## src/rtl/op_sequencer.sv

```systemverilog
// op_sequencer: queues op codes from the serial receiver, runs engine ops through a
// start/done handshake guarded by a watchdog, and returns one response code per op.
module op_sequencer #(
   parameter int unsigned OP_WIDTH       = 4,
   parameter int unsigned FIFO_DEPTH     = 4,
   parameter int unsigned TIMEOUT_CYCLES = 1024
) (
   input  logic                clk_in,
   input  logic                rst_in,
   input  logic                op_valid_in,
   input  logic [OP_WIDTH-1:0] op_in,
   output logic                engine_start_out,
   output logic [OP_WIDTH-1:0] engine_op_out,
   input  logic                engine_done_in,
   output logic                resp_valid_out,
   output logic [OP_WIDTH-1:0] resp_data_out,
   input  logic                resp_ready_in,
   output logic                busy_out,
   output logic                overflow_out,
   output logic                timeout_out
);

   localparam int unsigned PTR_W = $clog2(FIFO_DEPTH);
   localparam int unsigned CNT_W = PTR_W + 1;
   localparam int unsigned WD_W  = $clog2(TIMEOUT_CYCLES);

   localparam logic [1:0] S_IDLE  = 2'd0;
   localparam logic [1:0] S_ISSUE = 2'd1;
   localparam logic [1:0] S_WAIT  = 2'd2;
   localparam logic [1:0] S_RESP  = 2'd3;

   localparam logic [OP_WIDTH-1:0] OP_NOP    = OP_WIDTH'(4'h0);
   localparam logic [OP_WIDTH-1:0] OP_ENG_LO = OP_WIDTH'(4'h1);
   localparam logic [OP_WIDTH-1:0] OP_ENG_HI = OP_WIDTH'(4'h4);
   localparam logic [OP_WIDTH-1:0] OP_CLEAR  = OP_WIDTH'(4'hF);
   localparam logic [OP_WIDTH-1:0] RESP_ERR  = OP_WIDTH'(4'hE);

   logic [1:0]          state_q,  state_d;
   logic [WD_W-1:0]     wd_q,     wd_d;
   logic [OP_WIDTH-1:0] eng_op_q, eng_op_d;
   logic [OP_WIDTH-1:0] resp_q,   resp_d;
   logic [PTR_W-1:0]    rd_ptr_q, rd_ptr_d;
   logic [PTR_W-1:0]    wr_ptr_q, wr_ptr_d;
   logic [CNT_W-1:0]    count_q,  count_d;
   logic                start_q,  start_d;
   logic                rvalid_q, rvalid_d;
   logic                busy_q,   busy_d;
   logic                ovf_q,    ovf_d;
   logic                to_q,     to_d;

   logic                push, pop, full, flag_clr, ovf_set, to_set;
   logic [OP_WIDTH-1:0] head;
   logic [OP_WIDTH-1:0] fifo_mem [FIFO_DEPTH];

   // Op storage is plain datapath; validity is tracked by the pointers and count.
   always_ff @(posedge clk_in) begin
      if (push) fifo_mem[wr_ptr_q] <= op_in;
   end

   // Next-state, FIFO bookkeeping and registered-output values.
   always_comb begin
      state_d  = state_q;
      wd_d     = wd_q;
      eng_op_d = eng_op_q;
      resp_d   = resp_q;
      pop      = 1'b0;
      flag_clr = 1'b0;
      to_set   = 1'b0;
      push     = 1'b0;
      ovf_set  = 1'b0;
      full     = (count_q == CNT_W'(FIFO_DEPTH));
      head     = fifo_mem[rd_ptr_q];

      case (state_q)
         S_IDLE: begin
            if (count_q != '0) begin
               pop = 1'b1;
               if (head >= OP_ENG_LO && head <= OP_ENG_HI) begin
                  eng_op_d = head;
                  state_d  = S_ISSUE;
               end else if (head == OP_CLEAR) begin
                  resp_d   = OP_CLEAR;
                  flag_clr = 1'b1;
                  state_d  = S_RESP;
               end else if (head != OP_NOP) begin
                  resp_d  = RESP_ERR;
                  state_d = S_RESP;
               end
            end
         end
         S_ISSUE: begin
            wd_d    = '0;
            state_d = S_WAIT;
         end
         S_WAIT: begin
            // A done arriving on the expiry cycle still counts as a completion.
            if (engine_done_in) begin
               resp_d  = eng_op_q;
               state_d = S_RESP;
            end else if (wd_q == WD_W'(TIMEOUT_CYCLES - 1)) begin
               resp_d  = RESP_ERR;
               to_set  = 1'b1;
               state_d = S_RESP;
            end else begin
               wd_d = wd_q + WD_W'(1);
            end
         end
         S_RESP: begin
            if (resp_ready_in) begin
               eng_op_d = '0;
               state_d  = S_IDLE;
            end
         end
         default: state_d = S_IDLE;
      endcase

      push     = op_valid_in && (!full || pop);
      ovf_set  = op_valid_in && full && !pop;
      rd_ptr_d = pop  ? rd_ptr_q + PTR_W'(1) : rd_ptr_q;
      wr_ptr_d = push ? wr_ptr_q + PTR_W'(1) : wr_ptr_q;
      count_d  = count_q + CNT_W'(push) - CNT_W'(pop);

      // Set events override a same-cycle CLEAR.
      ovf_d    = (ovf_q && !flag_clr) || ovf_set;
      to_d     = (to_q  && !flag_clr) || to_set;
      start_d  = (state_d == S_ISSUE);
      rvalid_d = (state_d == S_RESP);
      busy_d   = (state_d != S_IDLE) || (count_d != '0);
   end

   always_ff @(posedge clk_in or negedge rst_in) begin
      if (!rst_in) begin
         state_q  <= S_IDLE;
         wd_q     <= '0;
         eng_op_q <= '0;
         resp_q   <= '0;
         rd_ptr_q <= '0;
         wr_ptr_q <= '0;
         count_q  <= '0;
         start_q  <= 1'b0;
         rvalid_q <= 1'b0;
         busy_q   <= 1'b0;
         ovf_q    <= 1'b0;
         to_q     <= 1'b0;
      end else begin
         state_q  <= state_d;
         wd_q     <= wd_d;
         eng_op_q <= eng_op_d;
         resp_q   <= resp_d;
         rd_ptr_q <= rd_ptr_d;
         wr_ptr_q <= wr_ptr_d;
         count_q  <= count_d;
         start_q  <= start_d;
         rvalid_q <= rvalid_d;
         busy_q   <= busy_d;
         ovf_q    <= ovf_d;
         to_q     <= to_d;
      end
   end

   assign engine_start_out = start_q;
   assign engine_op_out    = eng_op_q;
   assign resp_valid_out   = rvalid_q;
   assign resp_data_out    = resp_q;
   assign busy_out         = busy_q;
   assign overflow_out     = ovf_q;
   assign timeout_out      = to_q;

endmodule

```

## config.mk

```make
export PLATFORM = ihp-sg13g2
export DESIGN_NAME = op_sequencer
export DESIGN_NICKNAME = d
export VERILOG_FILES = /design/src/rtl/op_sequencer.sv
export SDC_FILE = /design/constraint.sdc
export NUM_CORES = 1
export LEC_CHECK = 0
export BUFFER_PORTS_ARGS = -buffer_cell sg13g2_buf_1
export CAP_MARGIN = 20
export CORE_UTILIZATION = 53
export CTS_CLUSTER_DIAMETER = 100
export DETAILED_ROUTE_END_ITERATION = 10
export GPL_TIMING_DRIVEN = 0
export PLACE_DENSITY = 0.82
export SYNTH_ARGS = -nofsm -noshare
export SYNTH_HDL_FRONTEND = slang
export SYNTH_SLANG_ARGS = --single-unit
```

## constraint.sdc

```tcl
create_clock -name clk_in -period 1.9 [get_ports clk_in]
set_input_delay 0.19 -clock clk_in [delete_from_list [all_inputs] [get_ports clk_in]]
set_output_delay 0.19 -clock clk_in [all_outputs]
set_load 0.01 [all_outputs]
```

==> impl_metrics.toml, run 1 <==
[route]
via_count = 1554
drc = 0
metal3WireLength_um = 2510
ant_nets = 0
wl_metal4_um = 31
wl_metal2_um = 3370
drt-wirelength-per-cell_um = 22.5
drt_iter0_drc = 49
wirelength_um = 5910
firstDrtPassIters = 4
via_per_inst = 5.91

[clocking]
cts_root_buf = "buf_4"
clock_latency_ns = 0.23
htreeDepth = 3
post-cts-setup-buffer-count = 0
clock-sinks = 48
path_clk_slew_ns = 0.05
cts_tree = "built"
cts_buffers = 9
clk_path_buf_depth = 2
cts_hold_buf = 0
cts_resized = 0

[critical_path]
r2r-start = "wd_q[1]$_DFFE_PN0P_"
regToRegEndpoint = "resp_data_out[0]$_DFFE_PN0P_"
cp-end-kind = "register"
cp_cell_sequence = "nand4_1, nor4_2, o21ai_1, a21oi_1, mux2_1"
required_ns = 2.02
path_class = "reg -> reg"
worstPathArrival_ns = 1.52
cp-start-kind = "register"
r2r_slack_ns = 0.50
ff2ff_path_depth = 5
cpPeakStageDelay_ns = 0.33
crit_slowest_cell = "nand4_1"
path_max_fanout = 6

[logic_synthesis]
synth_top_area_share_pct = 56.6
ys_top_cells_by_count = "48 x dfrbpq_1, 25 x nor2_1, 18 x mux2_1, 18 x nand2_1, 14 x nand3_1"
synthMostInstantiatedCell = "dfrbpq_1"
synth-seq-cells = 48
yosys_warnings = 1
synth_area_leader_cell = "dfrbpq_1"
synth_cell_types = 29
synth_area_leaders = "dfrbpq_1 57%, mux2_1 7.9%, nor2_1 4.4%, mux4_1 3.7%, xnor2_1 3.5%"
avgSynthCellArea_sq_um = 19.6
synthCells = 212
yosysSeqAreaShare_pct = 56.6
netlist_area_sq_mm = 0.00415
synthFlopType = "dfrbpq_1"

[grt]
antenna_found_initial = 0
grt_max_degree = 9
grt_pass1_wl_um = 9660
overflow = 0
first_global_vias = 1588
track_usage_pct = 5.64

[timing]
worst_pin_slew_ns = 0.346
slew_headroom_pct = 86.2
finalHoldViolations = 0
finalCritPeriodShare_pct = 73.5
post-route-min-period_ns = 1.40
setup_viol = 0
final_max_slew_viol_count = 0
final.setup.tns_ns = 0
clock_skew_ns = 0.00627
max_clock_freq_ghz = 0.716
rsz0062_at_grt = "false"
drv_fanout = 0

[power_and_ir_drop]
p_sw_uw = 844
max-vdd-ir-drop_uv = 7960
p_per_area_mw_per_mm2 = 750
power_mw = 3.44
pwr-share-clk_pct = 11.2
p_int_mw = 2.60
p_leak_nw = 212
switching_share_pct = 24.5
p_comb_share_pct = 27.9
p_seq_share_pct = 60.9

[place]
place_congestion = 0.460
post-dp-hpwl_um = 4470
io_buffers = 21

[floorplanning]
dieWidth_um = 124
core_area_sq_mm = 0.00764
dieArea_sq_mm = 0.0153
start_util_pct = 54.4
boundaryPins = 22
n_tap_cell = 0
die_height_um = 124
rows = 23

[final_layout]
syn2layout_area_growth_pct = 10.5
drive_gt1_share_pct = 4.94
diodes = 0
final_nets = 274

[flow_run]
cap_violations = 0

[min_path]
hold_start = "op_in[3]"
hold_depth = 2
whs_endpoint = "fifo_mem[1][3]$_DFFE_PP_"
hp-class = "in -> reg"

[status]
status = "completed"
registers in the layout (all words and copies together), names as in the netlist:
name / flops
fifo_mem: 16
wr_ptr_q: 2
count_q: 3
overflow_out: 1
resp_data_out: 4
rd_ptr_q: 2
state_q: 2
engine_start_out: 1
timeout_out: 1
resp_valid_out: 1
busy_out: 1
engine_op_out: 4
wd_q: 10
routing by layer:
metal	global-route usage (%)	part of all wire, %	vias up
Metal5	0	0	-
Metal4	0	0.52	0
Metal3	8.40	42	6
Metal2	15.0	57	686
Metal1	-	-	862
cells by family after synthesis:
group	share of synthesized area [%]
muxes	11.5
and+or+nand+nor	19.8
xor gates and xnor gates	3.84
DFF	56.6
AOI/OAI and AO/OA	5.41
buffers and inverters	2.66
other	0.175
power by group through the flow:
stage | Combinational, mW | Sequential [mW] | Clock (mW)
global route | 1.07 | 2.13 | 0.434
floorplan | 0.742 | 2.09 | 0
finish | 0.962 | 2.09 | 0.385
global placement | 0.934 | 2.11 | 0
CTS | 0.971 | 2.10 | 0.397
detailed placement | 0.964 | 2.12 | 0
stage by stage:
step,hold WS (ns),utilization [%],instance area (sq um),cells,worst slack [ns]
after floorplan,0.265,-,4260,227,0.643
after global placement,0.271,57.8,4420,248,0.526
after detailed placement,0.281,58.4,4460,254,0.519
after CTS,0.174,60.1,4590,263,0.503
after global routing,0.170,60.1,4590,263,0.370
final,0.183,60.1,4590,263,0.504
cell type report:
class,count,area [sq um]
fill,395,3050
buffer,4,67.1
multi-input combinational,151,1690
inverter,8,43.5
clock buffer,9,131
sequential,48,2350
timing repair buffer,27,196
tie,16,116
placed cells by master (no fill, tap or decap), types with 10 or more instances in the layout:
cell type / n
mux2_1: 18
xnor2_1: 10
nand3_1: 14
buf_1: 30
o21ai_1: 12
nand2_1: 18
a21oi_1: 10
dfrbpq_1: 48
tiehi: 16
nor2_1: 25
worst max-delay path, delay by kind of cell (launching register included):
kind            cells  cell delay, ns
compound gates      2            0.31
simple gates        2            0.56
mux                 1            0.20
flops               1            0.22
how the worst max path moves through the flow:
stage / from / end / slack (ns) / cells past startpoint
6_report: wd_q[1]$_DFFE_PN0P_ / resp_data_out[0]$_DFFE_PN0P_ / 0.50 / 5
2_1_floorplan: rd_ptr_q[0]$_DFFE_PN0P_ / busy_out$_DFF_PN0_ / 0.64 / 7
3_3_place_gp: wd_q[1]$_DFFE_PN0P_ / resp_data_out[0]$_DFFE_PN0P_ / 0.53 / 5
5_1_grt: wd_q[2]$_DFFE_PN0P_ / resp_data_out[0]$_DFFE_PN0P_ / 0.37 / 5
4_1_cts: wd_q[1]$_DFFE_PN0P_ / resp_data_out[0]$_DFFE_PN0P_ / 0.50 / 5
3_5_place_dp: wd_q[1]$_DFFE_PN0P_ / resp_data_out[0]$_DFFE_PN0P_ / 0.52 / 5
Power figures use the tool's default switching activity.
==> inputs of run 2 (changes only) <==
Settings changed: ABC_AREA from default to 1, PLACE_DENSITY 0.82 to 0.81.
Clock period 1.9 ns to 1.4 ns, I/O delays scaled along.
==> run 2 against run 1 <==
  * Combinational power up 73%
  * Non-clock buffer count unchanged
  * Area after synthesis up 4.3%
  * Clock skew about the same
  * Clock-buffer cell count unchanged
  * Clock power up 34%
  * Core utilization up 1.2 points
  * Critical path type unchanged
  * Critical endpoint is now engine_op_out[1]$_DFFE_PN0P_
==> impl_metrics.toml, run 2 <==
[status]
status = "completed"

[grt]
grt_max_degree = 9
gr-usage-metal3_pct = 8.55
track_usage_pct = 6.13
antenna_found_initial = 0
first_global_vias = 1816
gr-usage-metal4_pct = 0.121
grt_pass1_wl_um = 10600
metal2_usage_pct = 17.0
overflow = 0
busiest_layer = "Metal2"

[route]
firstDrtPassIters = 4
via_per_inst = 5.48
wirelength_um = 6430
via_count = 1830
ant_nets = 0
drt-wirelength-per-cell_um = 19.3
drt_iter0_drc = 79
drc = 0

[final_layout]
syn2layout_area_growth_pct = 10.5
diodes = 0
num-fill-cells = 409
utilization_pct = 61.4
final_area_sq_mm = 0.00479
final_common_cell = "nand2_1"
final_nets = 345
regMostFlops = "fifo_mem"
reg_top3 = "fifo_mem (16), wd_q (10)"
area.sequential_sq_mm = 0.00235
largest_reg_flops = 16
drive_gt1_share_pct = 12.9
layout_common_cells = "55 x nand2_1, 47 x dfrbpq_1, 40 x inv_1, 28 x buf_1, 25 x o21ai_1"
multi_input_area_sq_mm = 0.00167

[critical_path]
cp_cell_sequence = "buf_16, buf_4, nand2_2, nand2_1, nor2b_1, nor2_1, nor2_1, nand3_1, nand3_1, nand2_2, nand2_2, nand2_1, nand2_1"
cp-end-kind = "register"
path_class = "reg -> reg"
crit_start = "rd_ptr_q[0]$_DFFE_PN0P_"
crit_slowest_cell = "dfrbpq_2"
cp-start-kind = "register"
path_max_fanout = 8
required_ns = 1.52
worstPathArrival_ns = 1.39
cpPeakStageDelay_ns = 0.23
r2r-start = "rd_ptr_q[0]$_DFFE_PN0P_"

[flow_run]
cap_violations = 0

[power_and_ir_drop]
power_mw = 5.01
max-vdd-ir-drop_uv = 7760
p_per_area_mw_per_mm2 = 1050
p_leak_nw = 212

[min_path]
hold_start = "op_valid_in"
hp-class = "in -> reg"

[logic_synthesis]
yosys_warnings = 1
ys_top_cells_by_count = "55 x nand2_1, 48 x dfrbpq_1, 40 x inv_1, 25 x o21ai_1, 24 x nand3_1"
synthMostInstantiatedCell = "nand2_1"
synth_area_leader_cell = "dfrbpq_1"
netlist_area_sq_mm = 0.00433
yosysSeqAreaShare_pct = 54.3
synth_area_leaders = "dfrbpq_1 54%, nand2_1 9.2%, o21ai_1 5.2%, inv_1 5.0%, nand3_1 5.0%"
avgSynthCellArea_sq_um = 15.4
synth-seq-cells = 48
synthCells = 282
synth_top_area_share_pct = 54.3
synth_cell_types = 22
synthFlopType = "dfrbpq_1"

[floorplanning]
boundaryPins = 22
n_tap_cell = 0
rows = 23
start_util_pct = 55.5
dieArea_sq_mm = 0.0157
dieWidth_um = 125
die_height_um = 125
core_area_sq_mm = 0.00780

[place]
io_buffers = 21
place_congestion = 0.452
post-dp-hpwl_um = 5010
placed_cell_area_sq_mm = 0.00464

[clocking]
cts_root_buf = "buf_4"
htreeDepth = 3
clock_latency_ns = 0.23
cts_tree = "built"
clk_path_buf_depth = 2
cts_buffers = 9
clock-sinks = 48
path_clk_slew_ns = 0.04

[timing]
holdWs_ns = 0.128
max_clock_freq_ghz = 0.785
finalCritPeriodShare_pct = 91.0
worst_pin_slew_ns = 0.231
clock_skew_ns = 0.00629
slew_headroom_pct = 90.8
rsz0062_at_grt = "false"
finalHoldViolations = 0
post-route-min-period_ns = 1.27
setup_viol = 0
final_max_slew_viol_count = 0
drv_fanout = 0
[run 2: cell type report]
type / instances / area share [%]
inverter: 43 / 5.08
buffer: 3 / 1.25
clock buffer: 9 / 2.73
multi-input combinational: 187 / 34.9
timing repair buffer: 28 / 4.43
sequential: 48 / 49.1
tie: 16 / 2.43
[run 2: worst paths after layout]
path	to	slack (ns)	depth (start not counted)
max	engine_op_out[1]$_DFFE_PN0P_	0.13	13
min	overflow_out$_DFF_PN0_	0.13	3
max reg2reg	engine_op_out[1]$_DFFE_PN0P_	0.13	13
min reg2reg	resp_data_out[0]$_DFFE_PN0P_	0.29	2
max in group asynchronous	resp_data_out[2]$_DFFE_PN0P_	0.81	3
min in group asynchronous	wd_q[5]$_DFFE_PN0P_	0.26	2
[run 2: per-stage QoR]
step / setup slack (ns) / setup TNS, ns / std cells
after global placement: 0.218 / 0 / 318
after detailed placement: -0.0815 / -0.410 / 324
after floorplan: 0.328 / 0 / 297
final: 0.126 / 0 / 334
after global routing: 0.000927 / 0 / 334
after CTS: 0.00662 / 0 / 333
[run 2: timing repair]
item	CTS	global route
setup buffers	0	1
setup endpoints to repair	12	13
resized for setup	1	2
hold buffers	0	0
pin swaps	0	2
[run 2: routing by layer]
layer / share of wire, % / wire, um
Metal2: 57 / 3650
Metal5: 0 / 0
Metal4: 2.3 / 149
Metal3: 41 / 2630
[run 2: where the power goes]
| group | internal [mW] | switching, mW |
|---|---|---|
| Clock | 0.236 | 0.280 |
| Combinational | 0.668 | 0.995 |
| Sequential | 2.60 | 0.230 |
| Total | 3.50 | 1.51 |
[run 2: cell families after synthesis]
kind of cell	synth area share, %
simple gates	27.6
xor+xnor	2.68
flops	54.3
compound gates	8.33
buf+inv	6.99
other cells	0.167
[run 2: critical path, delay by kind of cell, from the launching register on]
kind | cells | cell delay, ns
and+or+nand+nor | 11 | 0.73
buffers and inverters | 2 | 0.21
DFF | 1 | 0.23
